File: src/rtl/io_timer.sv
// io_timer: memory-mapped countdown timer raising a level IRQ on expiry
// Ports: clk, reset (async, active-low); IO_En/IO_WE/IO_Addr[31:2]/IO_WData bus request;
//        IO_RData combinational load data; IRQ = pending & IM.
// Window: off0 CTRL {IM,MODE[1:0],EN}, off1 PRESET, off2 COUNT (read-only), off3 reserved.
module io_timer #(
    parameter logic [31:0] BASE_ADDR = 32'h0000_7F00
) (
    input  logic        clk,
    input  logic        reset,
    input  logic        IO_En,
    input  logic        IO_WE,
    input  logic [29:0] IO_Addr,
    input  logic [31:0] IO_WData,
    output logic [31:0] IO_RData,
    output logic        IRQ
);
    localparam logic [1:0] IDLE = 2'd0, LOAD = 2'd1, CNT = 2'd2, INT = 2'd3;
    logic [1:0]  state_q, state_d;
    logic [3:0]  ctrl_q, ctrl_d;
    logic [31:0] preset_q, preset_d, count_q, count_d;
    logic        pend_q, pend_d;
    logic        sel, wr_ctrl, wr_preset, en, reload;
    logic [1:0]  off;
    always_comb begin
        // IO_Addr is a word address, so byte bits [31:4] live at [29:2]
        sel       = IO_En && (IO_Addr[29:2] == BASE_ADDR[31:4]);
        off       = IO_Addr[1:0];
        wr_ctrl   = sel && IO_WE && (off == 2'd0);
        wr_preset = sel && IO_WE && (off == 2'd1);
        en        = ctrl_q[0];
        reload    = ctrl_q[2:1] == 2'b01;
        IO_RData  = !sel ? 32'd0 : off == 2'd0 ? {28'd0, ctrl_q} : off == 2'd1 ? preset_q :
                    off == 2'd2 ? count_q : 32'd0;
        IRQ       = pend_q & ctrl_q[3];
        state_d   = state_q;
        count_d   = count_q;
        case (state_q)
            IDLE: state_d = en ? LOAD : IDLE;
            LOAD: begin
                state_d = en ? CNT : IDLE;
                count_d = en ? preset_q : count_q;
            end
            CNT: begin
                // COUNT<=1 covers PRESET=0, so the counter never wraps
                state_d = !en ? IDLE : count_q <= 32'd1 ? INT : CNT;
                count_d = !en ? count_q : count_q <= 32'd1 ? 32'd0 : count_q - 32'd1;
            end
            default: state_d = (en && reload) ? LOAD : IDLE;
        endcase
        // a CTRL write overrides the FSM's own updates of CTRL and the pending flag
        ctrl_d   = wr_ctrl ? IO_WData[3:0] : (state_q == INT && !reload) ? {ctrl_q[3:1], 1'b0} : ctrl_q;
        pend_d   = wr_ctrl ? 1'b0 : (state_q == CNT && state_d == INT) ? 1'b1 :
                   (state_q == INT && reload) ? 1'b0 : pend_q;
        preset_d = wr_preset ? IO_WData : preset_q;
    end
    always_ff @(posedge clk or negedge reset) begin
        if (!reset) begin
            state_q  <= IDLE;
            ctrl_q   <= 4'd0;
            preset_q <= 32'd0;
            count_q  <= 32'd0;
            pend_q   <= 1'b0;
        end else begin
            state_q  <= state_d;
            ctrl_q   <= ctrl_d;
            preset_q <= preset_d;
            count_q  <= count_d;
            pend_q   <= pend_d;
        end
    end
endmodule

File: config.mk
export PLATFORM = asap7
export DESIGN_NAME = io_timer
export DESIGN_NICKNAME = d
export VERILOG_FILES = /design/src/rtl/io_timer.sv
export SDC_FILE = /design/constraint.sdc
export NUM_CORES = 1
export LEC_CHECK = 0
export ABC_AREA = 0
export BUFFER_PORTS_ARGS = -buffer_cell BUFx4_ASAP7_75t_R
export CORE_AREA = 1 1 15.8 16
export CORNER = WC
export DETAILED_ROUTE_END_ITERATION = 16
export DIE_AREA = 0 0 16.8 17
export PLACE_DENSITY_LB_ADDON = 0.2
export SLEW_MARGIN = 20
export SYNTH_ARGS = -nofsm -noshare
export SYNTH_HDL_FRONTEND = slang
export SYNTH_SLANG_ARGS = --single-unit
File: constraint.sdc
# times in ps, capacitances in fF
create_clock -name clk -period 449 [get_ports clk]
set_input_delay 67.35 -clock clk [delete_from_list [all_inputs] [get_ports clk]]
set_output_delay 67.35 -clock clk [all_outputs]
set_load 2 [all_outputs]
== Word-level counts from Yosys, hierarchy flattened ==
Index checks and enable logic that the tools add are counted.

* Reduce and logical (&&, ||, !) cells: 15
* Muxes and demuxes: 19
* Equality and inequality tests: 10
* Add/sub/neg operators: 1
* Order comparisons: 1
* Bitwise gates (word level): 1

{| class="wikitable"
|+ Operators with widths
! operator !! count
|-
| $mux W32 || 7
|-
| $pmux W32 S2 || 1
|-
| $le A32 B1 Y1 const B || 1
|-
| $sub A32 B1 Y32 const B || 1
|-
| $eq A28 B11 Y1 const B || 1
|-
| $eq A2 B2 Y1 const B || 4
|-
| $logic_and A1 B1 Y1 || 8
|-
| $mux W1 || 7
|-
| $eq A2 B1 Y1 const B || 3
|-
| $pmux W2 S3 || 1
|-
| $logic_not A2 Y1 || 2
|-
| $mux W2 || 2
|-
| $mux W4 || 1
|-
| $ne A2 B2 Y1 const B || 2
|-
| $reduce_bool A2 Y1 || 2
|-
| $reduce_and A3 Y1 || 1
|-
| $reduce_bool A3 Y1 || 1
|-
| $and A1 B1 Y1 || 1
|-
| $logic_not A1 Y1 || 1
|}

* Logic and storage cells: 53
* Flip-flop bits (word level): 71
* Output and inout bits: 33
* Bits of input ports: 66

== Depth between registers and ports, before layout ==
Gate-level depths: netlist of run 1.

* Depth in word-level cells: 8
* Depth in mapped cells: 8
* Depth with buffers taken out: 6

== Worst setup path after synthesis of run 1 ==
Ideal clock, no wire load.

* Path kind: input -> output
* From: input port IO_Addr[21]
* To: output port IO_RData[11]
* Slack: 2.9 ps
* Data arrival time: 378.8 ps
* Data required time: 381.6 ps
* Stages on the path: 6
* Cells stage by stage: OR4x1 > OR5x1 > NOR2x1 > BUFx3 > BUFx2 > AND3x1

* Cells in the longest elaborated chain, start to end: 3

{| class="wikitable"
|+ Ends and longest elaborated chain
! what !! RTL line !! text
|-
| start: declaration || 12 || <nowiki>input logic [29:0] IO_Addr,</nowiki>
|-
| $eq A28 B11 Y1 || 26 || <nowiki>sel = IO_En && (IO_Addr[29:2] == BASE_ADDR[31:4]);</nowiki>
|-
| $logic_and A1 B1 Y1 || 26 ||
|-
| $mux W32 || 32 || <nowiki>IO_RData = !sel ? 32'd0 : off == 2'd0 ? {28'd0, ctrl_q} : off == 2'd1 ? preset_q :</nowiki>
|-
| end: declaration || 14 || <nowiki>output logic [31:0] IO_RData,</nowiki>
|}

No other way between the ends.

== Final worst setup path of run 1 ==
* From: input port IO_Addr[26]
* To: output port IO_RData[27]

Same word-level chain as after synthesis.

==> results of run 1 <==
[power by group]
group	leakage [nW]	switching, mW	internal (mW)
clock network	28.6	0.0548	0.0463
registers	128	0.00000000141	0.0788
logic	1290	0.0142	0.0126
[cell families after synthesis]
logic type / share of synthesized area [%]
flip-flops: 35.8
AND/OR/NAND/NOR: 26.5
buffers and inverters: 11.3
other: 0.0582
AO/OA/AOI/OAI: 26.3
[routing by layer]
| layer | up-vias | global-route usage [%] | share of wire (%) |
|---|---|---|---|
| M1 | 2397 | - | - |
| M4 | 61 | 2.13 | 7.8 |
| M5 | 0 | 2.68 | 3.2 |
| M3 | 338 | 17.4 | 48 |
| M7 | - | 0 | 0 |
| M2 | 3616 | 20.4 | 41 |
| M6 | 0 | 0 | 0 |
[flip-flops by register name (all words and copies together) (netlist names)]
name,count
preset_q,32
pend_q,1
state_q,2
count_q,32
ctrl_q,4
[critical path: stages]
cell    delay, ps
BUFx6f         19
OR4x1          57
OR5x1          75
NOR2x2         52
BUFx6f         47
AND3x1         44
BUFx6f         28
[worst max path at each step]
| stage | start | to |
|---|---|---|
| 6_report | IO_Addr[26] | IO_RData[27] |
| 5_1_grt | IO_Addr[26] | IO_RData[29] |
| 4_1_cts | IO_Addr[26] | IO_RData[28] |
| 3_5_place_dp | IO_Addr[21] | IO_RData[10] |
| 3_3_place_gp | IO_Addr[21] | IO_RData[10] |
| 2_1_floorplan | IO_Addr[21] | IO_RData[11] |
[synthesized netlist by cell type (all sizes together) (2+ instances only)]
master     count  area share, %
AND2          14            1.6
AND3          50            5.8
AND4          59            8.1
AND5           6            1.6
AO21          70            8.1
AO221          3           0.58
AO222          4           0.93
AO32          12            1.9
AOI21         10            1.6
AOI22          2           0.39
BUF           67            7.9
DFFASRHQN     71             36
INV           59            3.4
NAND2         41            4.8
NAND3          5            1.1
NOR2          15            1.7
OA21          10            1.4
OA211         20            3.1
OAI21          6           0.93
OAI22         31            6.0
OR2            4           0.47
OR3            4           0.48
OR4            3           0.41
[layout make-up]
class                   count  area, um2
fillers                  1140        122
multi-input cells         377       40.2
flip-flops and latches     71       26.9
repair buffers            179       18.7
well taps                 110       3.21
tie cells                  71       3.11
inverters                  59       2.58
clock buffers              12       1.37
clock inverters             4      0.335
[timing repair]
item,4_1_cts,5_1_grt
pin swaps,6,4
hold buffers,1,0
cloned,4,0
setup buffers,5,0
endpoints found under the setup margin,32,37
gates resized for setup,76,13
hold endpoints to repair,28,0
==> results.toml, run 1 <==
[clock_network]
ctsLongestPathBuffers = 2
clk_latency_ps = 95
cts_tree = "done"
clock-sinks = 71
clock-root-buffer = "BUFx4"
clk_pin_slew_ps = 33
htree_levels = 3
cts_buffers = 9

[finish]
fin_util_pct = 44.0
n_antenna_cell = 0
layout-drive-gt1-share_pct = 34.2
postLayoutCellArea_um2 = 96.4
final_cell_mix = "71 x DFFASRHQNx1, 71 x TIEHIx1, 70 x AO21x1"
stdcell_count = 883
syn_to_final_growth_pct = 28.3
final_nets = 834

[timing]
report.final.slew_viol_count = 0
setup_viol = 32
finalCritPeriodShare_pct = 102
fin_crit_ps = 460
worst_pin_slew_ps = 152
finalSetupTns_ps = -218
relSlewSlack_pct = 52.6
fin_hold_ws_ps = 21.1
setup_ws_ps = -11.1
rsz0062_at_grt = "true"
fin_skew_ps = 6.80
timing.fmax_ghz = 2.17
hold_viol = 0

[logic_synthesis]
ys_types = 38
synthFlopType = "DFFASRHQNx1"
syn_inst = 575
yosys_warnings = 1
postSynthAreaPerCell_um2 = 0.131
synth-seq-cells = 71
netlist_area_um2 = 75.2
yosysSeqAreaShare_pct = 35.8
ys_async_sr_fraction_pct = 100

[die]
core_um2 = 219
die_w_um = 16.8
pin_count = 99
dieArea_um2 = 286
initial_core_util_pct = 34.3
rows = 55
die_h_um = 17

[critical_path]
timing.rr.end = "count_q[22]"
crit_fanout = 8
worstSetupPathType = "input pin to primary output"
crit_required_ps = 382
rr_startpoint = "count_q[1]"
crit_arrival_ps = 393
cp-start-kind = "input pin"
critPathCaptureType = "primary output"
worst_r2r_path_depth = 6
reg2reg_slack_ps = 12

[power_and_ir_drop]
ir_drop_mv = 0.828
total_leakage_power_nw = 1450
power.total_mw = 0.208
power-per-cell-area_nw_per_um2 = 2160

[placement]
preCtsSetupSlack_ps = -33.4
io_buffers = 98
placed_cell_area_um2 = 91.6
dpl.hpwl_um = 1490
dp.cells = 857
routabilityCongestion = 0.553

[grt]
overflow = 0
grt.total_usage_pct = 8.71
grt_pass1_wl_um = 3150
grt_max_degree = 39
grt_pass1_vias = 5993

[worst_hold_path]
min_path_type = "input pin to async pin"

[flow_run]
max-cap-violations = 0

[routing]
vias_per_cell = 7.26
dr.first_iter.drc_count = 98
m2_length_um = 828
routed_wl_um = 2030
drcViolationCount = 0
wl_m3_um = 977
avgRoutedWirePerCell_um = 2.30
route.m4.wl_um = 159
dr_total_vias = 6412
dr.pass1.iters = 4
drtAntennaViolNets = 0

[outcome]
violations = "negative setup slack"
status = "complete, but fails checks"
No activity file was read; power rests on OpenSTA's default activity.
==> run 2: changes to the inputs <==
CELL_PAD_IN_SITES_DETAIL_PLACEMENT = 0   (was not set)
CELL_PAD_IN_SITES_GLOBAL_PLACEMENT = 1   (was not set)
CTS_CLUSTER_DIAMETER = 30   (was not set)
==> run 2 against run 1 <==
Compared with the run above: critical path type unchanged; first-iteration DRC count rose by 55%; the run still ends with negative setup slack unresolved; core utilization rose by 0.39 points; flip-flop and latch count did not move; critical endpoint is now IO_RData[20]; sequential share of layout area fell by 0.24 points.
==> results.toml, run 2 (same netlist as run 1, synthesis figures left out) <==
[routing]
drcViolationCount = 0
vias_per_cell = 7.21
dr.pass1.iters = 3
routed_wl_um = 2030
drtAntennaViolNets = 0
dr_total_vias = 6384
wl_m3_um = 967
dr.first_iter.drc_count = 152
route.m4.wl_um = 176
m2_length_um = 838
avgRoutedWirePerCell_um = 2.29

[critical_path]
cp-start-kind = "input pin"
rr_startpoint = "count_q[7]"
crit_fanout = 8
crit_arrival_ps = 388
crit_required_ps = 382
critPathCaptureType = "primary output"
critPathLaunch = "IO_Addr[26]"
worstSetupPathType = "input pin to primary output"

[finish]
fin_util_pct = 44.4
final_common_cell = "BUFx4"
final_nets = 837
top_regs = "count_q: 32 flops, preset_q: 32 flops, ctrl_q: 4 flops"
syn_to_final_growth_pct = 29.4
n_antenna_cell = 0
final_cell_mix = "73 x BUFx4, 71 x DFFASRHQNx1, 71 x TIEHIx1"
layout-drive-gt1-share_pct = 34.4

[clock_network]
cts_tree = "done"
clk_pin_slew_ps = 36
htree_levels = 3
clock-root-buffer = "BUFx4"
clock-sinks = 71
clk_latency_ps = 93
ctsLongestPathBuffers = 2
cts_buffers = 9

[power_and_ir_drop]
ir_drop_mv = 1.08
clkPwrFrac_pct = 51.2
total_leakage_power_nw = 1470
p_seq_share_pct = 36.0
combPwrFrac_pct = 12.8
p_int_mw = 0.150
swShare_pct = 31.0
power-per-cell-area_nw_per_um2 = 2260
p_sw_mw = 0.0681

[timing]
fin_crit_ps = 455
hold_viol = 0
relSlewSlack_pct = 44.8
fin_skew_ps = 6.44
worst_pin_slew_ps = 177
rsz0062_at_grt = "true"
finalSetupTns_ps = -78.1
setup_ws_ps = -6.33
timing.fmax_ghz = 2.20
finalCritPeriodShare_pct = 101
setup_viol = 21
report.final.slew_viol_count = 0

[die]
dieArea_um2 = 286
die_h_um = 17
core_um2 = 219
rows = 55
initial_core_util_pct = 34.3
pin_count = 99
die_w_um = 16.8

[worst_hold_path]
min_path_type = "input pin to async pin"

[grt]
overflow = 0
grt_max_degree = 46
grt_pass1_wl_um = 3160
grt.total_usage_pct = 8.70
grt_pass1_vias = 6010

[placement]
routabilityCongestion = 0.560
io_buffers = 98
dpl.hpwl_um = 1430

[outcome]
violations = "negative setup slack"
status = "complete, but fails checks"

[flow_run]
max-cap-violations = 0
-- run 2: cell count changes in the layout (fill, tap and decap cells not counted), moves of 2 or more --
| cell | before | now |
|---|---|---|
| BUFx10 | 1 | 3 |
| BUFx12f | 1 | 5 |
| BUFx5 | 3 | 0 |
| BUFx6f | 43 | 36 |
| BUFx4 | 67 | 73 |
-- run 2: timing repair --
item                                    4_1_cts  5_1_grt
resized for setup                            58       26
pin swaps                                     8        5
endpoints found under the setup margin       32       45
setup buffers                                12        1
gates cloned                                  4        1
hold buffers                                  0        1
hold endpoints to repair                      0        9
-- run 2: final cells by class --
| cell class | instances | area, um2 |
|---|---|---|
| fillers | 1166 | 122 |
| multi-input cells | 378 | 40.3 |
| flip-flops and latches | 71 | 26.9 |
| repair buffers | 181 | 19.2 |
| well taps | 110 | 3.21 |
| tie cells | 71 | 3.11 |
| inverters | 59 | 2.58 |
| clock buffers | 13 | 1.71 |
| clock inverters | 3 | 0.248 |
-- run 2: power by group through the flow --
stage,combinational (mW),sequential (mW),clock [mW]
2_1_floorplan,0.0106,0.0815,0
3_3_place_gp,0.0273,0.0815,0
3_5_place_dp,0.0274,0.0815,0
4_1_cts,0.0280,0.0790,0.114
5_1_grt,0.0298,0.0789,0.120
6_report,0.0282,0.0790,0.112
-- run 2: path summary, 6_finish.rpt --
kind | cells past startpoint | slack, ps | to
min in group clk | 3 | 28 | preset_q[26]
min | 2 | 25 | preset_q[7]
min reg2reg | 1 | 97 | preset_q[16]
max in group asynchronous | 3 | 296 | count_q[24]
max | 8 | -6 | IO_RData[20]
max reg2reg | 5 | 14 | count_q[24]
-- run 2: routing by layer --
layer | up-vias | share of wire (%) | track usage, %
M1 | 2406 | - | -
M2 | 3567 | 41 | 20.8
M3 | 365 | 48 | 17.0
M4 | 46 | 8.7 | 2.46
M5 | 0 | 2.4 | 2.19
M6 | 0 | 0 | 0
M7 | - | 0 | 0
-- run 2: worst max-delay path, cell delays in order --
cell and delay, ps:
BUFx12f 19, OR4x1 58, OR5x1 75, NOR2x2 30, BUFx6f 34, BUFx12f 26, AND3x1 44, BUFx6f 29
-- run 2: stage by stage --
step	hold slack [ps]	instance area [um2]	power, mW	setup slack (ps)	std cells
floorplan	39.1	78.3	0.0921	2.86	645
global placement	96.4	91.1	0.109	-31.7	851
detailed placement	96.2	91.1	0.109	-36.9	851
CTS	2.71	96.1	0.221	-10.6	883
global route	20.0	97.3	0.228	-16.2	886
finish	25.0	97.3	0.220	-6.33	886
==> run 3: changes to the inputs <==
--- a/config.mk
+++ b/config.mk
@@ -13,2 +13,3 @@
 export CORNER = WC
+export CTS_BUF_LIST = BUFx16f_ASAP7_75t_R
 export CTS_CLUSTER_DIAMETER = 30
==> constraint.sdc (replaced) <==
# times in ps, capacitances in fF
create_clock -name clk -period 449 [get_ports clk]
set_input_delay 0 -clock clk [delete_from_list [all_inputs] [get_ports clk]]
set_output_delay 0 -clock clk [all_outputs]
set_load 2 [all_outputs]
==> run 3 against run 2 <==
Compared with the run above: largest cell class unchanged; first-iteration DRC count is 26% lower; count of clock-buffer cells in the layout shrank 4; largest power group unchanged; sequential share of layout area grew 0.44 points; the run now ends clean; sequential power is 1% higher; total power increased by 34%; flip-flop and latch count unchanged; die area is the same; register-to-register slack gained 11 ps; combinational power increased by 8.9%.
==> results.toml, run 3 (same netlist as run 1, synthesis figures left out) <==
[clock_network]
cts_setup_buffers = 0
cts.repair.resized = 0
htree_levels = 3
ctsLongestPathBuffers = 2
cts_tree = "done"
clock-sinks = 71
hold_buffers = 32
clock-root-buffer = "BUFx16f"
clk_pin_slew_ps = 16
clk_latency_ps = 66
cts_buffers = 9

[timing]
fin_crit_ps = 425
report.final.slew_viol_count = 0
finalCritPeriodShare_pct = 94.6
rsz0062_at_grt = "false"
finalSetupTns_ps = 0
worst_pin_slew_ps = 228
timing.fmax_ghz = 2.35
fin_skew_ps = 4.63
setup_ws_ps = 24.2
hold_viol = 0
setup_viol = 0
relSlewSlack_pct = 28.6

[grt]
grt_pass1_wl_um = 3140
overflow = 0
grt.total_usage_pct = 8.54
grt_util_m3_pct = 16.5
grt_use_m4_pct = 2.20
grt_max_degree = 59
m2_usage_pct = 20.8
grt_pass1_vias = 6009
grt-busiest-layer = "M2"

[routing]
dr.first_iter.drc_count = 113
dr.pass1.iters = 4
drcViolationCount = 0
vias_per_cell = 7.12
dr_total_vias = 6312
avgRoutedWirePerCell_um = 2.23
drtAntennaViolNets = 0
routed_wl_um = 1980

[power_and_ir_drop]
power-per-cell-area_nw_per_um2 = 3080
total_leakage_power_nw = 1340
ir_drop_mv = 2.05

[placement]
dpl.hpwl_um = 1410
preCtsSetupSlack_ps = 28.8
routabilityCongestion = 0.562
io_buffers = 98
placed_cell_area_um2 = 89.9

[critical_path]
reg2reg_slack_ps = 24
crit_fanout = 9
cp-start-kind = "flip-flop"
rr_startpoint = "count_q[7]"
critPathLaunch = "count_q[7]"
worstSetupPathType = "flip-flop to flip-flop"
slowest_stage = "DFFASRHQNx1"
path_cells = "AND4x2 > BUFx2 > AND3x1 > OA21x2 > AO21x1 > AO222x2"
worst_path_largest_cell_delay_ps = 86
crit_required_ps = 481
critPathCaptureType = "flip-flop"
crit_arrival_ps = 457

[finish]
final_nets = 838
fin_util_pct = 43.7
final_cell_mix = "98 x BUFx4, 71 x DFFASRHQNx1, 71 x TIEHIx1"
postLayoutCellArea_um2 = 95.8
final_common_cell = "BUFx4"
layout-drive-gt1-share_pct = 34.0
top_regs = "count_q: 32 flops, preset_q: 32 flops, ctrl_q: 4 flops"
syn_to_final_growth_pct = 27.4
fillers = 1141
n_antenna_cell = 0

[die]
dieArea_um2 = 286
core_um2 = 219
pin_count = 99
die_h_um = 17
rows = 55
initial_core_util_pct = 34.3
die_w_um = 16.8

[outcome]
status = "finished clean"

[flow_run]
max-cap-violations = 0

[worst_hold_path]
min_path_type = "input pin to async pin"
==> run 3: cell types whose count changed in the layout (fill, tap and decap cells not counted), sizes merged <==
cell  before  now
INV       62   66
BUF      194  192
OA31       2    1
==> run 3: per-stage QoR <==
step	total power, mW	hold WS [ps]	instances
final	0.295	7.06	887
after global routing	0.303	11.6	887
after CTS	0.296	9.82	887
after detailed placement	0.108	58.3	839
after global placement	0.108	58.8	839
after floorplan	0.0921	-28.2	645
==> run 3: layout make-up <==
cell class / count / area [um2] / area share [%]
multi-input combinational: 377 / 39.7 / 41.5
sequential: 71 / 26.9 / 28.1
timing repair buffer: 183 / 16.7 / 17.5
tap: 110 / 3.21 / 3.35
tie: 71 / 3.11 / 3.24
clock buffer: 9 / 2.89 / 3.01
inverter: 59 / 2.58 / 2.69
clock inverter: 7 / 0.598 / 0.624
==> run 3: power breakdown <==
group          internal (mW)  switching (mW)  total, mW
registers             0.0799   0.00000000141     0.0800
clock network          0.113          0.0706      0.184
logic                 0.0146          0.0149     0.0307
==> run 3: layer usage <==
metal / part of all wire [%] / routed length (um)
M4: 7.6 / 150
M3: 47 / 936
M2: 43 / 849
M7: 0 / 0
M6: 0 / 0
M5: 2.1 / 42
==> run 3: final timing paths <==
kind                                end  depth (start not counted)
max reg2reg                 count_q[11]                          6
min in group clk           preset_q[26]                          4
min                         preset_q[6]                          2
max                         count_q[11]                          6
max in group asynchronous   count_q[18]                          3
min reg2reg                preset_q[16]                          1
==> run 3: worst max-delay path, delay by kind of cell, from the launching register on <==
family / cells / cell delay [ps]
AO/OA/AOI/OAI: 3 / 109
flip-flops: 1 / 86
buffers and inverters: 1 / 49
AND/OR/NAND/NOR: 2 / 145
